### src/rtl/ka131_mul_arbiter.sv
// Round-robin sequencer sharing one combinational 131-bit carry-less multiplier core
// among N_REQ requesters: grant, settle for MUL_WAIT cycles, capture, respond.
module ka131_mul_arbiter #(
    parameter int N_REQ    = 4,
    parameter int W        = 131,
    parameter int MUL_WAIT = 2,
    parameter int IDW      = $clog2(N_REQ)
) (
    input  logic               clk,
    input  logic               rst_n,
    input  logic [N_REQ-1:0]   req_valid,
    output logic [N_REQ-1:0]   req_ready,
    input  logic [N_REQ*W-1:0] req_a,
    input  logic [N_REQ*W-1:0] req_b,
    output logic [W-1:0]       mul_a,
    output logic [W-1:0]       mul_b,
    input  logic [2*W-2:0]     mul_y,
    output logic               rsp_valid,
    input  logic               rsp_ready,
    output logic [IDW-1:0]     rsp_id,
    output logic [2*W-2:0]     rsp_y,
    output logic               busy
);
    localparam int CW = (MUL_WAIT > 1) ? $clog2(MUL_WAIT) : 1;

    typedef enum logic [1:0] {IDLE, WAIT, RESP} state_t;

    state_t         state;
    state_t         state_next;
    logic [IDW-1:0] ptr;
    logic [IDW-1:0] ptr_next;
    logic [IDW-1:0] grant;
    logic           grant_vld;
    logic [CW-1:0]  cnt;

    // First active requester at or after ptr, wrapping modulo N_REQ.
    always_comb begin
        grant     = '0;
        grant_vld = 1'b0;
        for (int i = 0; i < N_REQ; i++) begin
            if (!grant_vld && req_valid[(int'(ptr) + i) % N_REQ]) begin
                grant     = IDW'((int'(ptr) + i) % N_REQ);
                grant_vld = 1'b1;
            end
        end
        ptr_next = (int'(grant) == N_REQ - 1) ? '0 : grant + 1'b1;
    end

    always_comb begin
        req_ready = '0;
        if (rst_n && state == IDLE && grant_vld) begin
            req_ready[grant] = 1'b1;
        end
    end

    always_ff @(posedge clk or negedge rst_n) begin
        if (!rst_n) begin
            state <= IDLE;
        end else begin
            state <= state_next;
        end
    end

    always_comb begin
        state_next = state;
        case (state)
            IDLE: if (grant_vld) state_next = WAIT;
            WAIT: if (cnt == '0) state_next = RESP;
            RESP: if (rsp_ready) state_next = IDLE;
            default: state_next = IDLE;
        endcase
    end

    // Core operands only move on a grant, so mul_y is stable through WAIT and RESP.
    always_ff @(posedge clk or negedge rst_n) begin
        if (!rst_n) begin
            ptr       <= '0;
            cnt       <= '0;
            mul_a     <= '0;
            mul_b     <= '0;
            rsp_y     <= '0;
            rsp_id    <= '0;
            rsp_valid <= 1'b0;
        end else begin
            case (state)
                IDLE: begin
                    if (grant_vld) begin
                        mul_a  <= req_a[int'(grant)*W +: W];
                        mul_b  <= req_b[int'(grant)*W +: W];
                        rsp_id <= grant;
                        ptr    <= ptr_next;
                        cnt    <= CW'(MUL_WAIT - 1);
                    end
                end
                WAIT: begin
                    if (cnt != '0) begin
                        cnt <= cnt - 1'b1;
                    end else begin
                        rsp_y     <= mul_y;
                        rsp_valid <= 1'b1;
                    end
                end
                RESP: begin
                    if (rsp_ready) begin
                        rsp_valid <= 1'b0;
                    end
                end
                default: ;
            endcase
        end
    end

    assign busy = (state != IDLE);

endmodule

### config.mk
export PLATFORM = ihp-sg13g2
export DESIGN_NAME = ka131_mul_arbiter
export DESIGN_NICKNAME = d
export VERILOG_FILES = /design/src/rtl/ka131_mul_arbiter.sv
export SDC_FILE = /design/constraint.sdc
export NUM_CORES = 1
export LEC_CHECK = 0
export ABC_AREA = 1
export BUFFER_PORTS_ARGS = -buffer_cell sg13g2_buf_2
export CAP_MARGIN = 20
export CELL_PAD_IN_SITES_DETAIL_PLACEMENT = 1
export CELL_PAD_IN_SITES_GLOBAL_PLACEMENT = 1
export CORE_AREA = 25 25 606 609
export CTS_CLUSTER_DIAMETER = 120
export DETAILED_ROUTE_END_ITERATION = 12
export DIE_AREA = 0 0 631 634
export HOLD_SLACK_MARGIN = 0.02
export MAX_ROUTING_LAYER = Metal4
export PLACE_DENSITY_LB_ADDON = 0.3
export SYNTH_ARGS = -nofsm -noshare
export SYNTH_HDL_FRONTEND = slang
export SYNTH_SLANG_ARGS = --single-unit
### constraint.sdc
create_clock -name clk -period 1.65 [get_ports clk]
set_input_delay 0.2475 -clock clk [delete_from_list [all_inputs] [get_ports clk]]
set_output_delay 0.2475 -clock clk [all_outputs]
set_load 0.1 [all_outputs]
Word level (Yosys, flattened, before mapping)
Index checks and enable logic that the tools add are counted.
{"block": "classes", "shift": 2, "magnitude_cmp": 6, "n_addsub": 5, "reduce_logical": 21, "n_eq_ne": 6, "mux": 33, "bitwise": 4, "mul": 1}
{"operator": "variable part select 524 x 11 -> 131 bit", "n": 1}
{"operator": "variable part select 524 x 32 -> 131 bit", "n": 1}
{"operator": "2-to-1 mux 1 bit", "n": 16}
{"operator": "2-to-1 mux 2 bit", "n": 8}
{"operator": "less-than comparator 3 x 4 -> 1 bit, second input constant", "n": 3}
{"operator": "multiplier 2 x 8 -> 10 bit, second input constant", "n": 1}
{"operator": "binary-select mux 1 bit (select 2 bit)", "n": 4}
{"operator": "logical AND 1 bit", "n": 6}
{"operator": "less-than comparator 2 x 3 -> 1 bit, second input constant", "n": 2}
{"operator": "inequality test 2 bit, second input constant", "n": 3}
{"operator": "one-hot mux 2 bit (3 select lines)", "n": 1}
{"operator": "AND reduction 2 bit", "n": 3}
{"operator": "AND reduction 3 bit", "n": 2}
{"operator": "nonzero test 2 bit", "n": 3}
{"operator": "OR reduction 2 bit", "n": 3}
{"operator": "adder 2 x 1 -> 2 bit, second input constant", "n": 2}
{"operator": "adder 2 bit, second input constant", "n": 2}
{"operator": "equality test 2 x 1 -> 1 bit, second input constant", "n": 2}
{"operator": "2-to-1 mux 4 bit", "n": 1}
{"operator": "one-hot mux 1 bit (2 select lines)", "n": 2}
{"operator": "bitwise AND 1 bit, first input constant", "n": 3}
{"operator": "logical NOT 1 bit", "n": 3}
{"operator": "demux 1 bit (select 2 bit)", "n": 1}
{"operator": "equality test 2 bit, second input constant", "n": 1}
{"operator": "other kinds (4)", "n": 4}
{"block": "totals", "ff_bits": 531, "in_bits": 1316, "wordCells": 86, "output_inout_bits": 531}

Logic depth before layout (Yosys ltp)
Gate-level depths: netlist of the first run.
{"block": "depth", "word_depth": 19, "ltp_mapped": 18, "mapped_depth_nobuf": 13}

Worst setup path before layout of the first run
No wires, ideal clock.
{"block": "synth_timing", "path_kind": "register -> output", "start": "register ptr[0]", "end": "output req_ready[1]", "arrival_ns": 2.332, "required_ns": 1.402, "path_buffers": 6, "setup_slack_ns": -0.930, "stages_incl_launch_ff": 14, "cell_sequence": "dfrbpq_1 buf_8 buf_16 xnor2_1 nand2_1 nand2_1 nand2_2 nand3_1 nand2_1 buf_8 buf_16 buf_8 buf_4 nor4_1"}
{"block": "synth_via", "elab_chain_cells": 17, "word_cells_on_any_way": 35, "classes_between": "3 x add/sub; 2 x order compare; 22 x mux; 8 x reduce/logical"}
{"element": "start, declared", "line": "30", "text": "logic [IDW-1:0] ptr;"}
{"element": "start signal, assigned", "line": "91", "text": "ptr <= ptr_next;"}
{"element": "adder 2 x 1 -> 2 bit / binary-select mux 1 bit (select 2 bit) (equally long branches)", "line": "41, 42"}
{"element": "binary-select mux 1 bit (select 2 bit) / 2-to-1 mux 1 bit (equally long branches)", "line": "41", "text": "if (!grant_vld && req_valid[(int'(ptr) + i) % N_REQ]) begin"}
{"element": "2-to-1 mux 1 bit (implied by the code)", "line": "41"}
{"element": "2-to-1 mux 1 bit (implied by the code) / logical NOT 1 bit (equally long branches)", "line": "41"}
{"element": "logical AND 1 bit", "line": "41"}
{"element": "2-to-1 mux 1 bit", "line": "41"}
{"element": "logical NOT 1 bit", "line": "41"}
{"element": "logical AND 1 bit", "line": "41"}
{"element": "2-to-1 mux 1 bit", "line": "41"}
{"element": "logical NOT 1 bit", "line": "41"}
{"element": "logical AND 1 bit", "line": "41"}
{"element": "2-to-1 mux 2 bit", "line": "41"}
{"element": "less-than comparator 2 x 3 -> 1 bit (implied by the code) / >= comparator 2 x 1 -> 1 bit (equally long branches)", "line": "52", "text": "req_ready[grant] = 1'b1;"}
{"element": "logical AND 1 bit (implied by the code)", "line": "52"}
{"element": "2-to-1 mux 1 bit (implied by the code)", "line": "52"}
{"element": "demux 1 bit (select 2 bit)", "line": "52"}
{"element": "2-to-1 mux 4 bit *", "line": "51", "text": "if (rst_n && state == IDLE && grant_vld) begin"}
{"element": "end, declared", "line": "12", "text": "output logic [N_REQ-1:0] req_ready,"}
Every way passes the cells marked *; elsewhere a longest branch is shown, timed or not. The select of a mux whose other input is x is not followed.

Worst setup path after layout of the first run
{"block": "layout_timing", "start": "register ptr[0]", "end": "output req_ready[3]"}
The elaborated chain is that of the path after synthesis.

==> results of run 1 <==
timing repair:
item / 4_1_cts / 5_1_grt
pin swaps: 55 / 48
setup buffers: 80 / 16
endpoints found under the hold margin: 407 / 0
setup endpoints to repair: 272 / 271
hold buffers: 517 / 0
gates resized for setup: 452 / 51
logic make-up after synthesis:
family / count (synthesis) / synth area share [%]
flip-flops: 531 / 47.8
AND/OR/NAND/NOR: 1776 / 27.6
buffers and inverters: 286 / 7.53
XOR/XNOR: 2 / 0.0533
multiplexers: 261 / 8.70
AO/OA/AOI/OAI: 415 / 8.41
cells in the mapped netlist, types with 16 or more instances:
master	count
nor2_2	24
nor2_1	345
buf_8	49
mux2_1	261
buf_16	21
buf_4	41
buf_2	78
dfrbpq_1	531
nand2_1	375
buf_1	82
a21oi_2	148
a21oi_1	260
nor2b_1	293
nand2_2	83
nand2b_1	16
nand3_1	634
state kept, by name, summed over array words and instances (netlist names):
name / flops
rsp_y: 261
mul_a: 131
mul_b: 131
ptr: 2
rsp_id: 2
state: 2
cnt: 1
rsp_valid: 1
through the flow:
stage                     hold slack [ns]  setup WS, ns  instances
after global routing               0.0204        -0.835       6288
after CTS                          0.0204        -0.763       6229
after floorplan                     0.292        -0.335       3271
after detailed placement            0.294        -0.676       5535
after global placement              0.289        -0.633       5528
final                               0.122        -0.507       6289
final cells by class:
cell class / instances / area share, %
timing repair buffer: 3133 / 40.3
sequential: 531 / 27.7
multi-input combinational: 2454 / 26.9
clock buffer: 99 / 4.75
antenna: 51 / 0.295
inverter: 15 / 0.118
clock inverter: 6 / 0.0463
per-layer routing:
metal	wire length, um	vias to the layer above	track usage (%)
Metal4	11300	0	0.486
Metal5	0	-	-
Metal3	168000	1062	18.8
Metal2	185000	19299	26.5
Metal1	-	17476	-
critical path: cells and delay by family, from the launching register on:
kind          cells  cell delay (ns)
xor+xnor          1             0.15
flops             1             0.20
simple gates      6             0.68
buf+inv           6             0.48
path summary, 6_finish.rpt:
path,to,slack (ns),cells past startpoint,start
worst max register to register,mul_a[14],-0.45,20,ptr[0]
worst min register to register,mul_b[53],0.30,2,mul_b[53]
max in group asynchronous,mul_b[112],0.60,4,rst_n
worst min-delay path,rsp_y[187],0.12,2,mul_y[187]
min in group asynchronous,mul_a[65],0.41,2,rst_n
worst max-delay path,req_ready[3],-0.51,13,ptr[0]
==> out/metrics.cfg, run 1 <==
[clocking]
clock_tree.htree_level_count=4
clk_pin_slew_ns=0.03
cts.sink_count=531
clock_path_buffers=3
numCtsBuffers=86
root_buffer=buf_16
clk_latency_ns=0.38
cts_tree=built

[timing]
hold_viol=0
finalCritPeriodShare_pct=131
setup_ws_ns=-0.507
maxSlewHeadroom_pct=86.5
drv_fanout=1
skew_ns=0.0403
fin_setup_tns_ns=-84.88
setup_viol=268
rsz0062_at_grt=true
fmax_mhz=464
slew_violations=0
worst_pin_slew_ns=0.339
finalCriticalPeriod_ns=2.16

[synth]
netlist_area_mm2=0.0545
syn_avg_cell_area_um2=16.7
synth_nets=4587
seq_area_frac_synth_pct=47.8
synth_top_area_share_pct=47.8
synth_seq_cells=531
synth_top_flop_cell=dfrbpq_1
yosysTopAreaCell=dfrbpq_1
ys_types=26
ys_top_cells_by_area=dfrbpq_1, nand3_1, mux2_1
syn_inst=3271
yosysWarnings=1

[finish]
area_growth_pct=72.7
final_cell_mix=buf_2, nand3_1, dfrbpq_1
register_area_mm2=0.0260
postLayoutCellArea_mm2=0.0941
multi_input_area_mm2=0.0253
utilization_pct=27.8
final_common_cell=buf_2
drive_above_1_share_pct=46.4
nNetsFinal=7537
n_fill_cell=24477

[critical_path]
crit_fanout=8
critPathCaptureType=primary output
critPathLaunchType=register
crit_required_ns=1.40
critPathMaxStageDelay_ns=0.20
path_cells=buf_8 -> xnor2_1 -> nor2_2 -> nor2_2 -> nand3_1 -> nor2b_2 -> buf_8 -> nor2_2 -> buf_8 -> buf_8 -> inv_4 -> nor3_2 -> buf_16
critPathSlowestCell=dfrbpq_2
crit_type=register to primary output
cpMostUsedCell=buf_8
cp.arrival_ns=1.91

[routing]
via_per_inst=6.02
wl_um=364000
route.detailed.drc=0
wl_per_cell_um=57.9
drt_iter0_markers=2638
route.vias.total=37837
firstDrtPassIters=5
ant_nets=0

[run]
max_cap_violations=0

[die]
taps=0
start_util_pct=16.1
die_x_um=631
design.core.area_mm2=0.338
die_area_mm2=0.400
die_h_um=634
num_rows=154
ioPinCount=1847

[global_route]
grt_usage_pct=15.5
grt_overflow=0
grt_pass1_wl_um=467000
antenna_found_initial=55
grt_max_degree=17
first_global_vias=41276

[outcome]
status=complete, but fails checks
violations=max-fanout violations, negative setup slack

[placement]
port_buffers=1846
gp_congestion=0.896
post-dp-hpwl_um=314000
dpl_cell_area_mm2=0.0760

[min_path]
hold_path_class=primary input to register

Power of run 1 is not shown: default switching activity piles up to over one toggle a cycle in this logic, so the estimate is an artifact.
==> run 2, diff against run 1 <==
Settings changed: SKIP_CTS_REPAIR_TIMING set to 1.
==> run 2 against run 1 <==
Compared with the run above: the flow still finishes with violations (max-fanout violations, negative setup slack); global-route usage is 0.61 points lower; first-iteration DRC count rose by 2.4%; routed wire length is 0.52% lower; clock skew up 0.0015 ns; setup slack got worse by 0.035 ns; cell count decreased by 1.8%; flip-flop and latch count is the same; register-to-register slack improved by 0.06 ns; utilization down 0.99 points; via count is 1.4% lower; maximum frequency fell by 1.6%; critical endpoint unchanged; highest routed layer unchanged.
==> out/metrics.cfg, run 2 (synthesis results as in run 1) <==
[die]
die_h_um=634  ; unchanged
die_area_mm2=0.400  ; unchanged
die_x_um=631  ; unchanged
start_util_pct=16.1  ; unchanged
design.core.area_mm2=0.338  ; unchanged
num_rows=154  ; unchanged
taps=0  ; unchanged
ioPinCount=1847  ; unchanged

[clocking]
cts_tree=built
clk_pin_slew_ns=0.03  ; about the same
clk_latency_ns=0.38  ; about the same
cts.sink_count=531  ; unchanged
root_buffer=buf_16
clock_tree.htree_level_count=4  ; unchanged
clock_path_buffers=3  ; unchanged
numCtsBuffers=86  ; unchanged

[routing]
ant_nets=0  ; unchanged
wl_um=363000  ; -0.52%
wl_per_cell_um=58.7  ; +1.3%
wl_metal2_um=185000  ; +0.12%
route.detailed.drc=0  ; unchanged
route.metal3.wl_um=167000  ; -0.47%
route.vias.total=37324  ; -1.4%
drt_iter0_markers=2701  ; +2.4%
via_per_inst=6.04  ; +0.42%
firstDrtPassIters=5  ; unchanged
dr_wl_metal4_um=9980  ; -12%

[outcome]
violations=max-fanout violations, negative setup slack
status=complete, but fails checks

[global_route]
grt_overflow=0  ; unchanged
grt_pass1_wl_um=442000  ; -5.2%
first_global_vias=37990  ; -8.0%
grt_max_degree=17  ; unchanged
grt_usage_pct=14.9  ; -0.61 points
antenna_found_initial=60  ; +9.1%

[critical_path]
cp-startpoint=ptr[0]
critPathCaptureType=primary output
critPathLaunchType=register
crit_fanout=8  ; unchanged
rrSetupSlack_ns=-0.39  ; +0.06 ns
rr_endpoint=mul_a[130]
critPathMaxStageDelay_ns=0.20  ; about the same
crit_required_ns=1.40  ; about the same
r2r_cells=19  ; -5.0%
r2r_start=ptr[0]
crit_type=register to primary output
crit_end=req_ready[3]
cp.arrival_ns=1.94  ; +0.03 ns
path_cells=buf_8 -> inv_8 -> nand2_1 -> nand2_1 -> nor2_2 -> nand4_1 -> buf_4 -> nand2_1 -> nor2b_2 -> buf_8 -> nor2_2 -> buf_8 -> buf_16 -> inv_8 -> nor3_2 -> buf_16
critPathSlowestCell=dfrbpq_2

[placement]
pre_cts_slack_ns=-0.676  ; unchanged
gp_congestion=0.896  ; unchanged
dpl_cell_area_mm2=0.0760  ; unchanged
post-dp-hpwl_um=314000  ; unchanged
port_buffers=1846  ; unchanged

[run]
max_cap_violations=0  ; unchanged

[finish]
postLayoutCellArea_mm2=0.0907  ; -3.6%
largest_reg_flops=261  ; unchanged
top_register=rsp_y
biggestRegsByFlops=rsp_y (261), mul_a (131), mul_b (131)
drive_above_1_share_pct=45.2  ; -1.2 points
area_growth_pct=66.5
nNetsFinal=7421  ; -1.5%
n_fill_cell=24663  ; +0.76%
final_cell_mix=buf_2, nand3_1, dfrbpq_1
final_common_cell=buf_2

[timing]
setup_ws_ns=-0.542  ; -0.0355 ns
slew_violations=0  ; unchanged
rsz0062_at_grt=true
hold_viol=0  ; unchanged
maxSlewHeadroom_pct=86.3  ; -0.14 points
worst_pin_slew_ns=0.343  ; +0.00345 ns
drv_fanout=1  ; unchanged
finalCriticalPeriod_ns=2.19  ; +0.0355 ns
skew_ns=0.0417  ; +0.00148 ns
setup_viol=268  ; unchanged
finalCritPeriodShare_pct=133  ; +2.1 points
fmax_mhz=456  ; -1.6%

[min_path]
hold_path_class=primary input to register
hp-start=mul_y[187]

==> run 2: layout make-up <==
class,count,area [um2],share of cell area [%]
timing repair buffer,3017,34900,38.5
inverter,15,114,0.126
sequential,531,26000,28.7
clock buffer,99,4470,4.93
multi-input combinational,2454,24900,27.4
clock inverter,6,43.5,0.0480
antenna,56,305,0.336
==> run 2: worst min path at each step <==
stage / endpoint / slack, ns / cells after the start
finish: rsp_y[187] / 0.12 / 2
detailed placement: rsp_valid / 0.29 / 2
global route: mul_a[52] / 0.02 / 3
global placement: rsp_valid / 0.29 / 2
CTS: state[1] / -0.22 / 2
floorplan: cnt / 0.29 / 2
==> run 2: worst max-delay path, delay by kind of cell, from the launching register on <==
| family | cells | cell delay [ns] |
|---|---|---|
| buffers and inverters | 8 | 0.65 |
| flip-flops | 1 | 0.20 |
| AND/OR/NAND/NOR | 8 | 0.71 |
==> run 2: routing by layer <==
metal / track usage, % / part of all wire [%] / vias up
Metal2: 25.4 / 51 / 19101
Metal1: - / - / 17254
Metal5: - / 0 / -
Metal3: 18.3 / 46 / 969
Metal4: 0.161 / 2.8 / 0
==> run 2: through the flow <==
stage	cells	utilization (%)	TNS (ns)	hold slack (ns)
after floorplan	3271	-	-1.04	0.292
after global placement	5528	22.5	-136.11	0.289
after global routing	6177	26.8	-154.85	0.0186
after detailed placement	5535	22.5	-138.58	0.294
after CTS	5640	23.8	-159.89	-0.215
final	6178	26.9	-74.74	0.119
Power of run 2 is left out for the same reason.
